**config.mk**
```make
export PLATFORM = asap7
export DESIGN_NAME = sccb_target
export DESIGN_NICKNAME = d
export VERILOG_FILES = /design/src/rtl/sccb_target.sv
export SDC_FILE = /design/constraint.sdc
export NUM_CORES = 1
export LEC_CHECK = 0
export ABC_AREA = 1
export ABC_CLOCK_PERIOD_IN_PS = 595
export BUFFER_PORTS_ARGS = -buffer_cell BUFx2_ASAP7_75t_R
export CAP_MARGIN = 0
export CORE_ASPECT_RATIO = 1.75
export CORE_MARGIN = 1.2
export CORE_UTILIZATION = 60
export CORNER = BC
export CTS_BUF_LIST = BUFx8_ASAP7_75t_R
export DETAILED_ROUTE_END_ITERATION = 12
export PLACE_DENSITY = 0.83
export SLEW_MARGIN = 0
export SYNTH_ARGS = -nofsm -noshare
export SYNTH_HDL_FRONTEND = slang
export SYNTH_SLANG_ARGS = --single-unit
```
**constraint.sdc**
```tcl
# times in ps, capacitances in fF
create_clock -name clk -period 595 [get_ports clk]
set_input_delay 148.75 -clock clk [delete_from_list [all_inputs] [get_ports clk]]
set_output_delay 148.75 -clock clk [all_outputs]
set_load 5 [all_outputs]
```
**src/rtl/sccb_target.sv**
```systemverilog
// sccb_target: SCCB/I2C target that models a camera register port.
// Oversamples sioc/siod on clk, decodes START/STOP, 3-phase writes
// (id, reg, value) and 2-phase-write + read, and exposes register
// accesses through one-clk write/read strobes.
// Build option: define SCCB_TARGET_ACK_EN to actively drive the ACK bit
// after each byte of a matched transaction; otherwise the 9th bit is
// left released (plain SCCB don't-care phase).
module sccb_target #(
    parameter logic [7:0]  DEV_ID      = 8'h42,
    parameter int unsigned SYNC_STAGES = 2
) (
    input  logic       clk,
    input  logic       rst,
    input  logic       sioc_in,
    input  logic       siod_in,
    output logic       siod_oe,
    output logic       busy,
    output logic       wr_en,
    output logic [7:0] wr_addr,
    output logic [7:0] wr_data,
    output logic       rd_req,
    output logic [7:0] rd_addr,
    input  logic [7:0] rd_data
);

`ifdef SCCB_TARGET_ACK_EN
    localparam logic ACK_DRIVE = 1'b1;
`else
    localparam logic ACK_DRIVE = 1'b0;
`endif

    typedef enum logic [3:0] {
        S_IDLE,
        S_ID,
        S_ID_ACK,
        S_REG,
        S_REG_ACK,
        S_DATA,
        S_DATA_ACK,
        S_RD_LOAD,
        S_RD_BYTE,
        S_RD_NACK,
        S_WAIT_STOP
    } state_t;

    // ------------------------------------------------------------------
    // Input synchronizers and edge detection
    // ------------------------------------------------------------------
    logic [SYNC_STAGES-1:0] sioc_sync_q;
    logic [SYNC_STAGES-1:0] siod_sync_q;
    logic                   sioc_prev_q;
    logic                   siod_prev_q;
    logic                   sioc_s;
    logic                   siod_s;
    logic                   sioc_rise;
    logic                   sioc_fall;
    logic                   start_det;
    logic                   stop_det;

    // Synchronizers reset to the idle-bus level so reset never fakes a START.
    always_ff @(posedge clk) begin
        if (rst) begin
            sioc_sync_q <= '1;
            siod_sync_q <= '1;
            sioc_prev_q <= 1'b1;
            siod_prev_q <= 1'b1;
        end else begin
            sioc_sync_q <= {sioc_sync_q[SYNC_STAGES-2:0], sioc_in};
            siod_sync_q <= {siod_sync_q[SYNC_STAGES-2:0], siod_in};
            sioc_prev_q <= sioc_sync_q[SYNC_STAGES-1];
            siod_prev_q <= siod_sync_q[SYNC_STAGES-1];
        end
    end

    assign sioc_s    = sioc_sync_q[SYNC_STAGES-1];
    assign siod_s    = siod_sync_q[SYNC_STAGES-1];
    assign sioc_rise = sioc_s & ~sioc_prev_q;
    assign sioc_fall = ~sioc_s & sioc_prev_q;
    assign start_det = sioc_s & sioc_prev_q & siod_prev_q & ~siod_s;
    assign stop_det  = sioc_s & sioc_prev_q & ~siod_prev_q & siod_s;

    // ------------------------------------------------------------------
    // Protocol FSM and datapath registers
    // ------------------------------------------------------------------
    state_t     state_q,   state_d;
    logic [2:0] bit_cnt_q, bit_cnt_d;
    logic [7:0] shift_q,   shift_d;
    logic [7:0] ptr_q,     ptr_d;
    logic       rw_q,      rw_d;
    logic       ack_on_q,  ack_on_d;
    logic       oe_q,      oe_d;
    logic       busy_q,    busy_d;
    logic       wr_en_q,   wr_en_d;
    logic [7:0] wr_addr_q, wr_addr_d;
    logic [7:0] wr_data_q, wr_data_d;
    logic       rd_req_q,  rd_req_d;
    logic [7:0] rx_byte;

    assign rx_byte = {shift_q[6:0], siod_s};

    // State and datapath register bank.
    always_ff @(posedge clk) begin
        if (rst) begin
            state_q   <= S_IDLE;
            bit_cnt_q <= '0;
            shift_q   <= '0;
            ptr_q     <= '0;
            rw_q      <= 1'b0;
            ack_on_q  <= 1'b0;
            oe_q      <= 1'b0;
            busy_q    <= 1'b0;
            wr_en_q   <= 1'b0;
            wr_addr_q <= '0;
            wr_data_q <= '0;
            rd_req_q  <= 1'b0;
        end else begin
            state_q   <= state_d;
            bit_cnt_q <= bit_cnt_d;
            shift_q   <= shift_d;
            ptr_q     <= ptr_d;
            rw_q      <= rw_d;
            ack_on_q  <= ack_on_d;
            oe_q      <= oe_d;
            busy_q    <= busy_d;
            wr_en_q   <= wr_en_d;
            wr_addr_q <= wr_addr_d;
            wr_data_q <= wr_data_d;
            rd_req_q  <= rd_req_d;
        end
    end

    // Next-state and output decode; STOP outranks START, both outrank the state.
    always_comb begin
        state_d   = state_q;
        bit_cnt_d = bit_cnt_q;
        shift_d   = shift_q;
        ptr_d     = ptr_q;
        rw_d      = rw_q;
        ack_on_d  = ack_on_q;
        oe_d      = oe_q;
        busy_d    = busy_q;
        wr_en_d   = 1'b0;
        wr_addr_d = wr_addr_q;
        wr_data_d = wr_data_q;
        rd_req_d  = 1'b0;

        if (stop_det) begin
            state_d   = S_IDLE;
            bit_cnt_d = '0;
            ack_on_d  = 1'b0;
            oe_d      = 1'b0;
            busy_d    = 1'b0;
        end else if (start_det) begin
            state_d   = S_ID;
            bit_cnt_d = '0;
            ack_on_d  = 1'b0;
            oe_d      = 1'b0;
            busy_d    = 1'b1;
        end else begin
            unique case (state_q)
                S_IDLE: begin
                    oe_d = 1'b0;
                end

                S_ID: begin
                    if (sioc_rise) begin
                        shift_d   = rx_byte;
                        bit_cnt_d = bit_cnt_q + 3'd1;
                        if (bit_cnt_q == 3'd7) begin
                            if (rx_byte[7:1] == DEV_ID[7:1]) begin
                                rw_d    = rx_byte[0];
                                state_d = S_ID_ACK;
                            end else begin
                                state_d = S_WAIT_STOP;
                            end
                        end
                    end
                end

                // ACK phases span two sioc falls: the first opens the 9th bit,
                // the second closes it. A read leaves on the first fall so the
                // register fetch overlaps the ACK bit.
                S_ID_ACK: begin
                    if (sioc_fall) begin
                        if (!ack_on_q) begin
                            oe_d = ACK_DRIVE;
                            if (rw_q) begin
                                rd_req_d = 1'b1;
                                state_d  = S_RD_LOAD;
                            end else begin
                                ack_on_d = 1'b1;
                            end
                        end else begin
                            oe_d      = 1'b0;
                            ack_on_d  = 1'b0;
                            bit_cnt_d = '0;
                            state_d   = S_REG;
                        end
                    end
                end

                S_REG: begin
                    if (sioc_rise) begin
                        shift_d   = rx_byte;
                        bit_cnt_d = bit_cnt_q + 3'd1;
                        if (bit_cnt_q == 3'd7) begin
                            ptr_d   = rx_byte;
                            state_d = S_REG_ACK;
                        end
                    end
                end

                S_REG_ACK: begin
                    if (sioc_fall) begin
                        if (!ack_on_q) begin
                            oe_d     = ACK_DRIVE;
                            ack_on_d = 1'b1;
                        end else begin
                            oe_d      = 1'b0;
                            ack_on_d  = 1'b0;
                            bit_cnt_d = '0;
                            state_d   = S_DATA;
                        end
                    end
                end

                S_DATA: begin
                    if (sioc_rise) begin
                        shift_d   = rx_byte;
                        bit_cnt_d = bit_cnt_q + 3'd1;
                        if (bit_cnt_q == 3'd7) begin
                            wr_en_d   = 1'b1;
                            wr_addr_d = ptr_q;
                            wr_data_d = rx_byte;
                            state_d   = S_DATA_ACK;
                        end
                    end
                end

                S_DATA_ACK: begin
                    if (sioc_fall) begin
                        if (!ack_on_q) begin
                            oe_d     = ACK_DRIVE;
                            ack_on_d = 1'b1;
                        end else begin
                            oe_d     = 1'b0;
                            ack_on_d = 1'b0;
                            state_d  = S_WAIT_STOP;
                        end
                    end
                end

                // rd_data arrives the clk after rd_req; the fall that ends the
                // ACK bit then presents the MSB.
                S_RD_LOAD: begin
                    if (sioc_fall) begin
                        oe_d      = ~shift_q[7];
                        shift_d   = {shift_q[6:0], 1'b0};
                        bit_cnt_d = '0;
                        state_d   = S_RD_BYTE;
                    end else if (rd_req_q) begin
                        shift_d = rd_data;
                    end
                end

                S_RD_BYTE: begin
                    if (sioc_rise) begin
                        bit_cnt_d = bit_cnt_q + 3'd1;
                        if (bit_cnt_q == 3'd7) begin
                            state_d = S_RD_NACK;
                        end
                    end else if (sioc_fall) begin
                        oe_d    = ~shift_q[7];
                        shift_d = {shift_q[6:0], 1'b0};
                    end
                end

                // Single-byte reads only: master ACK or NA both end the transfer.
                S_RD_NACK: begin
                    if (sioc_fall) begin
                        oe_d = 1'b0;
                    end else if (sioc_rise) begin
                        state_d = S_WAIT_STOP;
                    end
                end

                S_WAIT_STOP: begin
                    oe_d = 1'b0;
                end

                default: begin
                    state_d = S_IDLE;
                    oe_d    = 1'b0;
                end
            endcase
        end
    end

    assign siod_oe = oe_q;
    assign busy    = busy_q;
    assign wr_en   = wr_en_q;
    assign wr_addr = wr_addr_q;
    assign wr_data = wr_data_q;
    assign rd_req  = rd_req_q;
    assign rd_addr = ptr_q;

endmodule

```
==> qor.yml, run 1 <==
global_routing:
  overflow: 0
  grt_max_degree: 34
  track_usage_pct: 7.56
  grt_pass1_wl_um: 1170
  grt_pass1_vias: 2684
yosys:
  syn_nets: 351
  syn_area_um2: 41.8
  synthCells: 339
  syn_area_per_cell_um2: 0.123
  ys.flop_type: "DFFHQNx1"
  synth.distinct_cells: 34
  yosysWarnings: 1
  yosysSeqAreaShare_pct: 35.6
  synth.top_cells.by_count: "INVx1 (57), DFFHQNx1 (51), NAND2x1 (51)"
  yosysTopAreaCell: "DFFHQNx1"
  synth_top_area_share_pct: 35.6
  synth_seq_cells: 51
  synth_async_sr_flop_share_pct: 0
  yosysMostFrequentCell: "INVx1"
  synthTopCellsByArea: "DFFHQNx1 (36%), NAND2x1 (11%), OA211x2 (7.5%)"
worst_setup_path:
  worst_path_dominant_cell_family: "buffers and inverters"
  path_buf_inv: 2
  worstPathArrival_ps: 296
  worstSetupPathType: "primary input to register"
  endpoint_kind: "register"
  slowest_stage: "INVx1"
  crit_fanout: 29
  worstPathCellList: "BUFx2 > INVx1 > OA211x2"
  cp.required_ps: 630
  critPathLaunchType: "primary input"
  slowest_delay_ps: 59
cts:
  cts_setup_buffers: 0
  clock_latency_ps: 38
  ctsResizeCount: 0
  tritoncts: "built"
  cts_buffers: 5
  cts_sinks: 51
  h-tree-depth: 2
  clk_path_buf_depth: 2
  cts_hold_buf: 0
  root_buffer: "BUFx8"
  path_clk_slew_ps: 14
timing:
  setup_viol: 0
  hold_viol: 0
  rsz0062_at_grt: "false"
  worst_pin_slew_ps: 124
  setup_tns_ps: 0
  hold-worst-slack_ps: 30.2
  min_period_ps: 261
  clock-skew-final_ps: 2.51
  fmaxAchievable_mhz: 3830
  slew_viol_final: 0
  post-route-period-util_pct: 43.9
  relSlewSlack_pct: 61.2
layout:
  area_growth_pct: 10.9
  fill_cells: 405
  diodes: 0
  final_layout_size_suffix_gt1_share_pct: 28.6
  final_cells: 451
  nets: 382
  multi_input_area_um2: 22.1
  regArea_um2: 14.9
min_path:
  min_path_type: "register to register"
die:
  core_um2: 67.7
  die-height_um: 13.4
  num_io_pins: 40
  dieArea_um2: 117
  rows: 40
  die_w_um: 8.71
  initial_core_util_pct: 61.7
route:
  antenna_left: 0
  vias: 2707
  drtPass1Iterations: 4
  routed_wl_um: 685
  routed_via_density: 6.00
  route.detailed.drc: 0
  wl_per_cell_um: 1.52
  drt_iter0_drc: 42
outcome:
  status: "finished, final reports clean"
place:
  dp.cells: 443
  place_hpwl_um: 554
  place.gp.congestion: 0.516
  port_buffers: 39
power_and_ir_drop:
  ir_drop_mv: 1.86
  p_leak_uw: 0.0299
  power_density_nw_per_um2: 4910
run:
  cap_violations: 0
## through the flow
stage	power (uW)	setup WS, ps	utilization, %	area (um2)
floorplan	145	365	-	41.8
global placement	146	288	66.8	45.2
detailed placement	146	287	66.8	45.2
CTS	229	334	68.4	46.3
global route	232	327	68.4	46.3
finish	227	334	68.4	46.3
## final timing paths
path,end,start,cells past startpoint,slack (ps)
setup / recovery,wr_data[1],rst,3,334
hold / removal,siod_sync_q[1],siod_sync_q[0],1,30
setup reg to reg,shift_q[6],state_q[1],6,343
hold reg to reg,siod_sync_q[1],siod_sync_q[0],1,30
## state kept, by name, indices dropped and copies added, names as in the netlist, 2 cells and up
register	count
siod_sync_q	2
state_q	4
wr_addr	8
rd_addr	8
shift_q	8
bit_cnt_q	3
wr_data	8
sioc_sync_q	2
## per-layer routing
layer  track usage (%)  wire (um)  up-vias
M6                   0          0        0
M1                   -          -     1146
M2                14.5        243     1440
M5                2.51         21        0
M7                   0          0        -
M4                1.42         27       22
M3                17.8        392       99
## cell families (layout without fill, tap and decap cells)
| group | count (synthesis) | in the layout | synth area share (%) |
|---|---|---|---|
| AND/OR/NAND/NOR | 121 | 121 | 29.3 |
| AO/OA/AOI/OAI | 87 | 87 | 23.0 |
| buffers and inverters | 78 | 110 | 11.3 |
| flip-flops | 51 | 51 | 35.6 |
| XOR/XNOR | 2 | 2 | 0.768 |
## cell type report
class	count	share of cell area, %
Multi-Input combinational cell	210	47.8
Sequential cell	51	32.1
Inverter	63	6.46
Timing Repair Buffer	39	6.14
Tap cell	80	5.04
Clock buffer	5	1.89
Clock inverter	3	0.504
## cells in the final DEF (no fill, tap or decap), types with 5 or more instances in the layout
| cell type | instances |
|---|---|
| AND2x2 | 9 |
| AO21x1 | 20 |
| AOI21x1 | 19 |
| BUFx2 | 39 |
| BUFx8 | 5 |
| DFFHQNx1 | 51 |
| INVx1 | 57 |
| NAND2x1 | 51 |
| NAND3x1 | 15 |
| NOR2x1 | 27 |
| OA211x2 | 27 |
| OAI21x1 | 13 |
## report_power, final
part	internal [uW]	total (uW)	leakage (uW)	switching, uW
combinational	3.32	10.9	0.0208	7.55
sequential	130	131	0.00822	0.749
clock	41.0	86.1	0.000924	45.0
total	174	227	0.0299	53.3
(Power assumes the default switching activity.)
==> run 2: changes to the inputs <==
--- a/config.mk
+++ b/config.mk
@@ -6,16 +6,16 @@
 export NUM_CORES = 1
 export LEC_CHECK = 0
 export ABC_AREA = 1
-export ABC_CLOCK_PERIOD_IN_PS = 595
+export ABC_CLOCK_PERIOD_IN_PS = 220
 export BUFFER_PORTS_ARGS = -buffer_cell BUFx2_ASAP7_75t_R
 export CAP_MARGIN = 0
 export CORE_ASPECT_RATIO = 1.75
 export CORE_MARGIN = 1.2
-export CORE_UTILIZATION = 60
+export CORE_UTILIZATION = 54
 export CORNER = BC
 export CTS_BUF_LIST = BUFx8_ASAP7_75t_R
 export DETAILED_ROUTE_END_ITERATION = 12
-export PLACE_DENSITY = 0.83
+export PLACE_DENSITY = 0.79
 export SLEW_MARGIN = 0
 export SYNTH_ARGS = -nofsm -noshare
 export SYNTH_HDL_FRONTEND = slang
==> constraint.sdc (replaced) <==
# times in ps, capacitances in fF
create_clock -name clk -period 220 [get_ports clk]
set_input_delay 55 -clock clk [delete_from_list [all_inputs] [get_ports clk]]
set_output_delay 55 -clock clk [all_outputs]
set_load 5 [all_outputs]
==> run 2 against run 1 <==
  * Global-route usage fell by 0.067 points
  * Wire length increased by 7.3%
  * Critical path depth grew 6
  * Cell count up 3.5%
  * Via count is 3.1% higher
  * Critical endpoint is now state_q[2]
  * Die area increased by 8.5%
  * Highest routed layer unchanged
  * Critical path type is now register to register
  * Flip-flop and latch count did not move
  * Combinational power increased to 3.0 times the previous value
==> qor.yml, run 2 (same netlist as run 1, synthesis figures left out) <==
outcome:
  status: "finished, final reports clean"
power_and_ir_drop:
  p_int_uw: 473
  p_sw_share_pct: 23.8
  p_leak_uw: 0.0321
  p_comb_share_pct: 5.3
  p_switching_uw: 148
  power_density_nw_per_um2: 13000
  power_frac_clock_pct: 37.9
  pwr-share-seq_pct: 56.8
  ir_drop_mv: 5.16
  finalPower_uw: 621
layout:
  diodes: 0
  mostFrequentLayoutCells: "INVx1 (57), NAND2x1 (51), DFFHQNx1 (51)"
  fill_cells: 430
  area_growth_pct: 14.2
  multi_input_area_um2: 22.1
  final_common_cell: "INVx1"
  final_layout_size_suffix_gt1_share_pct: 30.8
  nets: 394
  regArea_um2: 14.9
min_path:
  min_path_type: "primary input to register"
place:
  port_buffers: 39
  place_hpwl_um: 595
  place.gp.congestion: 0.532
worst_setup_path:
  worstSetupPathType: "register to register"
  endpoint_kind: "register"
  critPathLaunchType: "register"
  worstPathArrival_ps: 238
  cp.required_ps: 247
  crit_fanout: 6
cts:
  cts_sinks: 51
  h-tree-depth: 2
  root_buffer: "BUFx8"
  tritoncts: "built"
  cts_hold_buf: 0
  clk_path_buf_depth: 2
  path_clk_slew_ps: 15
  cts_buffers: 5
  clock_latency_ps: 38
  cts_setup_buffers: 0
  ctsResizeCount: 0
global_routing:
  grt_pass1_vias: 2719
  grt_pass1_wl_um: 1220
  track_usage_pct: 7.49
  overflow: 0
  grt_max_degree: 30
die:
  die-height_um: 14.0
  initial_core_util_pct: 55.9
  num_io_pins: 40
  dieArea_um2: 127
  core_um2: 74.7
  rows: 42
  die_w_um: 9.05
timing:
  setup_tns_ps: 0
  clock-skew-final_ps: 2.18
  hold_viol: 0
  worst_pin_slew_ps: 80.1
  rsz0062_at_grt: "false"
  slew_viol_final: 0
  hold-worst-slack_ps: 29.9
  min_period_ps: 211
  setup_viol: 0
  relSlewSlack_pct: 75.0
  fmaxAchievable_mhz: 4730
  post-route-period-util_pct: 96.1
route:
  antenna_left: 0
  routed_via_density: 5.97
  wl_per_cell_um: 1.57
  drt_iter0_drc: 75
  vias: 2790
  route.detailed.drc: 0
  routed_wl_um: 735
  drtPass1Iterations: 3
run:
  cap_violations: 0
-- run 2: cell count changes in the layout (fill, tap and decap cells not counted) --
cell    before  now
BUFx6f       0    4
BUFx3        0    8
-- run 2: worst paths after layout --
kind         slack (ps)            from  cells after the start             end
max                   9      state_q[1]                      9      state_q[2]
min                  30         sioc_in                      2  sioc_sync_q[0]
max reg2reg           9      state_q[1]                      9      state_q[2]
min reg2reg          31  siod_sync_q[0]                      1  siod_sync_q[1]
-- run 2: final cells by class --
cell class                 count  area share [%]
inverter                      63            6.27
tap                           84            5.14
multi-input combinational    210            46.4
clock inverter                 3           0.489
sequential                    51            31.2
timing repair buffer          51            8.65
clock buffer                   5            1.83
-- run 2: per-layer routing --
metal / vias to the layer above / track usage, % / wire (um)
M7: - / 0 / 0
M6: 0 / 0 / 0
M5: 0 / 2.80 / 30
M4: 23 / 1.90 / 48
M3: 96 / 18.0 / 421
M2: 1501 / 13.1 / 235
M1: 1170 / - / -
-- run 2: power groups by stage --
stage                     sequential [uW]  clock (uW)  combinational, uW
after floorplan                       365           0               26.5
final                                 353         235               32.8
after global placement                365           0               32.7
after CTS                             353         239               32.9
after global routing                  353         247               34.4
after detailed placement              365           0               32.8
-- run 2: stage by stage --
| step | area, um2 | worst slack (ps) | cells | util, % |
|---|---|---|---|---|
| final | 47.7 | 8.52 | 467 | 63.8 |
| after global routing | 47.7 | 1.99 | 467 | 63.8 |
| after CTS | 47.7 | 10.6 | 467 | 63.8 |
| after detailed placement | 46.6 | 12.1 | 459 | 62.4 |
| after global placement | 46.6 | 13.2 | 459 | 62.4 |
| after floorplan | 41.8 | 11.5 | 339 | - |
-- run 2: critical path, stage by stage, from the launching register on --
cell	delay [ps]
DFFHQNx1	47
BUFx6f	22
INVx8	8
AOI211x1	23
BUFx3	24
OAI21x1	14
NAND2x2	15
NOR2x1	19
OAI21x1	12
AOI21x1	10
==> run 3: changes to the inputs <==
--- a/config.mk
+++ b/config.mk
@@ -16,6 +16,7 @@
 export CTS_BUF_LIST = BUFx8_ASAP7_75t_R
 export DETAILED_ROUTE_END_ITERATION = 12
 export PLACE_DENSITY = 0.79
+export RECOVER_POWER = 25
 export SLEW_MARGIN = 0
 export SYNTH_ARGS = -nofsm -noshare
 export SYNTH_HDL_FRONTEND = slang
==> run 3 against run 2 <==
  * Wire length stayed put
  * Power about the same
  * Cell area hardly changed
  * Clock-buffer cell count unchanged
  * Flip-flop and latch count stayed put
  * Via count unchanged
  * Register-to-register slack barely moved
  * Setup slack is the same
  * Combinational power down 1%
==> qor.yml, run 3 (same netlist as run 1, synthesis figures left out) <==
timing:
  worst_pin_slew_ps: 80.1
  setup_tns_ps: 0
  setup_viol: 0
  rsz0062_at_grt: "false"
  post-route-period-util_pct: 96.1
  min_period_ps: 211
  fmaxAchievable_mhz: 4730
  relSlewSlack_pct: 75.0
  clock-skew-final_ps: 2.18
  hold_viol: 0
  slew_viol_final: 0
  timing.final.ws_setup_ps: 8.52
route:
  route.m3.wl_um: 421
  routed_via_density: 5.97
  vias: 2790
  wl_per_cell_um: 1.57
  routed_wl_um: 735
  m4_length_um: 48
  drtPass1Iterations: 3
  wl_m2_um: 235
  antenna_left: 0
  drt_iter0_drc: 75
  top_layer_used: "M5"
  route.detailed.drc: 0
place:
  port_buffers: 39
  dp_slack_ps: 12.1
  place_hpwl_um: 595
  place.gp.congestion: 0.532
  placed_area_um2: 46.6
layout:
  diodes: 0
  mostFrequentLayoutCells: "INVx1 (57), NAND2x1 (51), DFFHQNx1 (51)"
  nets: 394
  final_layout_size_suffix_gt1_share_pct: 30.8
  area_growth_pct: 14.1
  final_common_cell: "INVx1"
  fill_cells: 431
  final_area_um2: 47.7
power_and_ir_drop:
  finalPower_uw: 620
  power_density_nw_per_um2: 13000
  p_leak_uw: 0.0320
  ir_drop_mv: 5.16
global_routing:
  track_usage_pct: 7.49
  grt_pass1_wl_um: 1220
  grt_pass1_vias: 2719
  overflow: 0
  grt_max_degree: 30
cts:
  cts_setup_buffers: 0
  cts_buffers: 5
  h-tree-depth: 2
  clk_path_buf_depth: 2
  tritoncts: "built"
  ctsResizeCount: 0
  cts_hold_buf: 0
  root_buffer: "BUFx8"
  path_clk_slew_ps: 15
  clock_latency_ps: 38
  cts_sinks: 51
die:
  initial_core_util_pct: 55.9
  core_um2: 74.7
  dieArea_um2: 127
  die-height_um: 14.0
  num_io_pins: 40
  rows: 42
  die_w_um: 9.05
run:
  cap_violations: 0
worst_setup_path:
  critPathLaunchType: "register"
  worstPathArrival_ps: 238
  crit_fanout: 6
  endpoint_kind: "register"
  worstSetupPathType: "register to register"
  cp.required_ps: 247
min_path:
  min_path_type: "primary input to register"
outcome:
  status: "finished, final reports clean"
run 3: cell count changes in the layout (fill, tap and decap cells not counted):
cell and delta:
BUFx3 -2, BUFx2 +2
run 3: critical path, cell delays in order, from the launching register on:
cell and delay (ps):
DFFHQNx1 47, BUFx6f 22, INVx8 8, AOI211x1 23, BUFx3 24, OAI21x1 14, NAND2x2 15, NOR2x1 19
OAI21x1 12, AOI21x1 10
run 3: final cells by class:
class	instances	area [um2]	area share, %
sequential	51	14.9	31.2
clock buffer	5	0.875	1.84
clock inverter	3	0.233	0.489
inverter	63	2.99	6.27
tap	84	2.45	5.14
multi-input combinational	210	22.1	46.5
timing repair buffer	51	4.10	8.60
run 3: metrics by stage:
step                      std cells  utilization [%]  hold WS (ps)
after global routing            467             63.8          29.3
final                           467             63.8          29.9
after floorplan                 339                -          30.4
after global placement          459             62.4          30.7
after detailed placement        459             62.4          30.9
after CTS                       467             63.8          29.3
run 3: worst paths after layout:
path	start	to	slack, ps	cells after the start
worst max-delay path	state_q[1]	state_q[2]	9	9
worst min register to register	siod_sync_q[0]	siod_sync_q[1]	31	1
worst max register to register	state_q[1]	state_q[2]	9	9
worst min-delay path	sioc_in	sioc_sync_q[0]	30	2
run 3: per-layer routing:
layer,vias to the layer above,track usage (%)
M4,23,1.90
M2,1501,13.1
M3,96,18.0
M6,0,0
M5,0,2.80
M1,1170,-
M7,-,0
run 3: report_power, final:
group,internal (uW),switching (uW)
Sequential,351,1.78
Combinational,10.9,21.5
Clock,111,124
Total,473,147
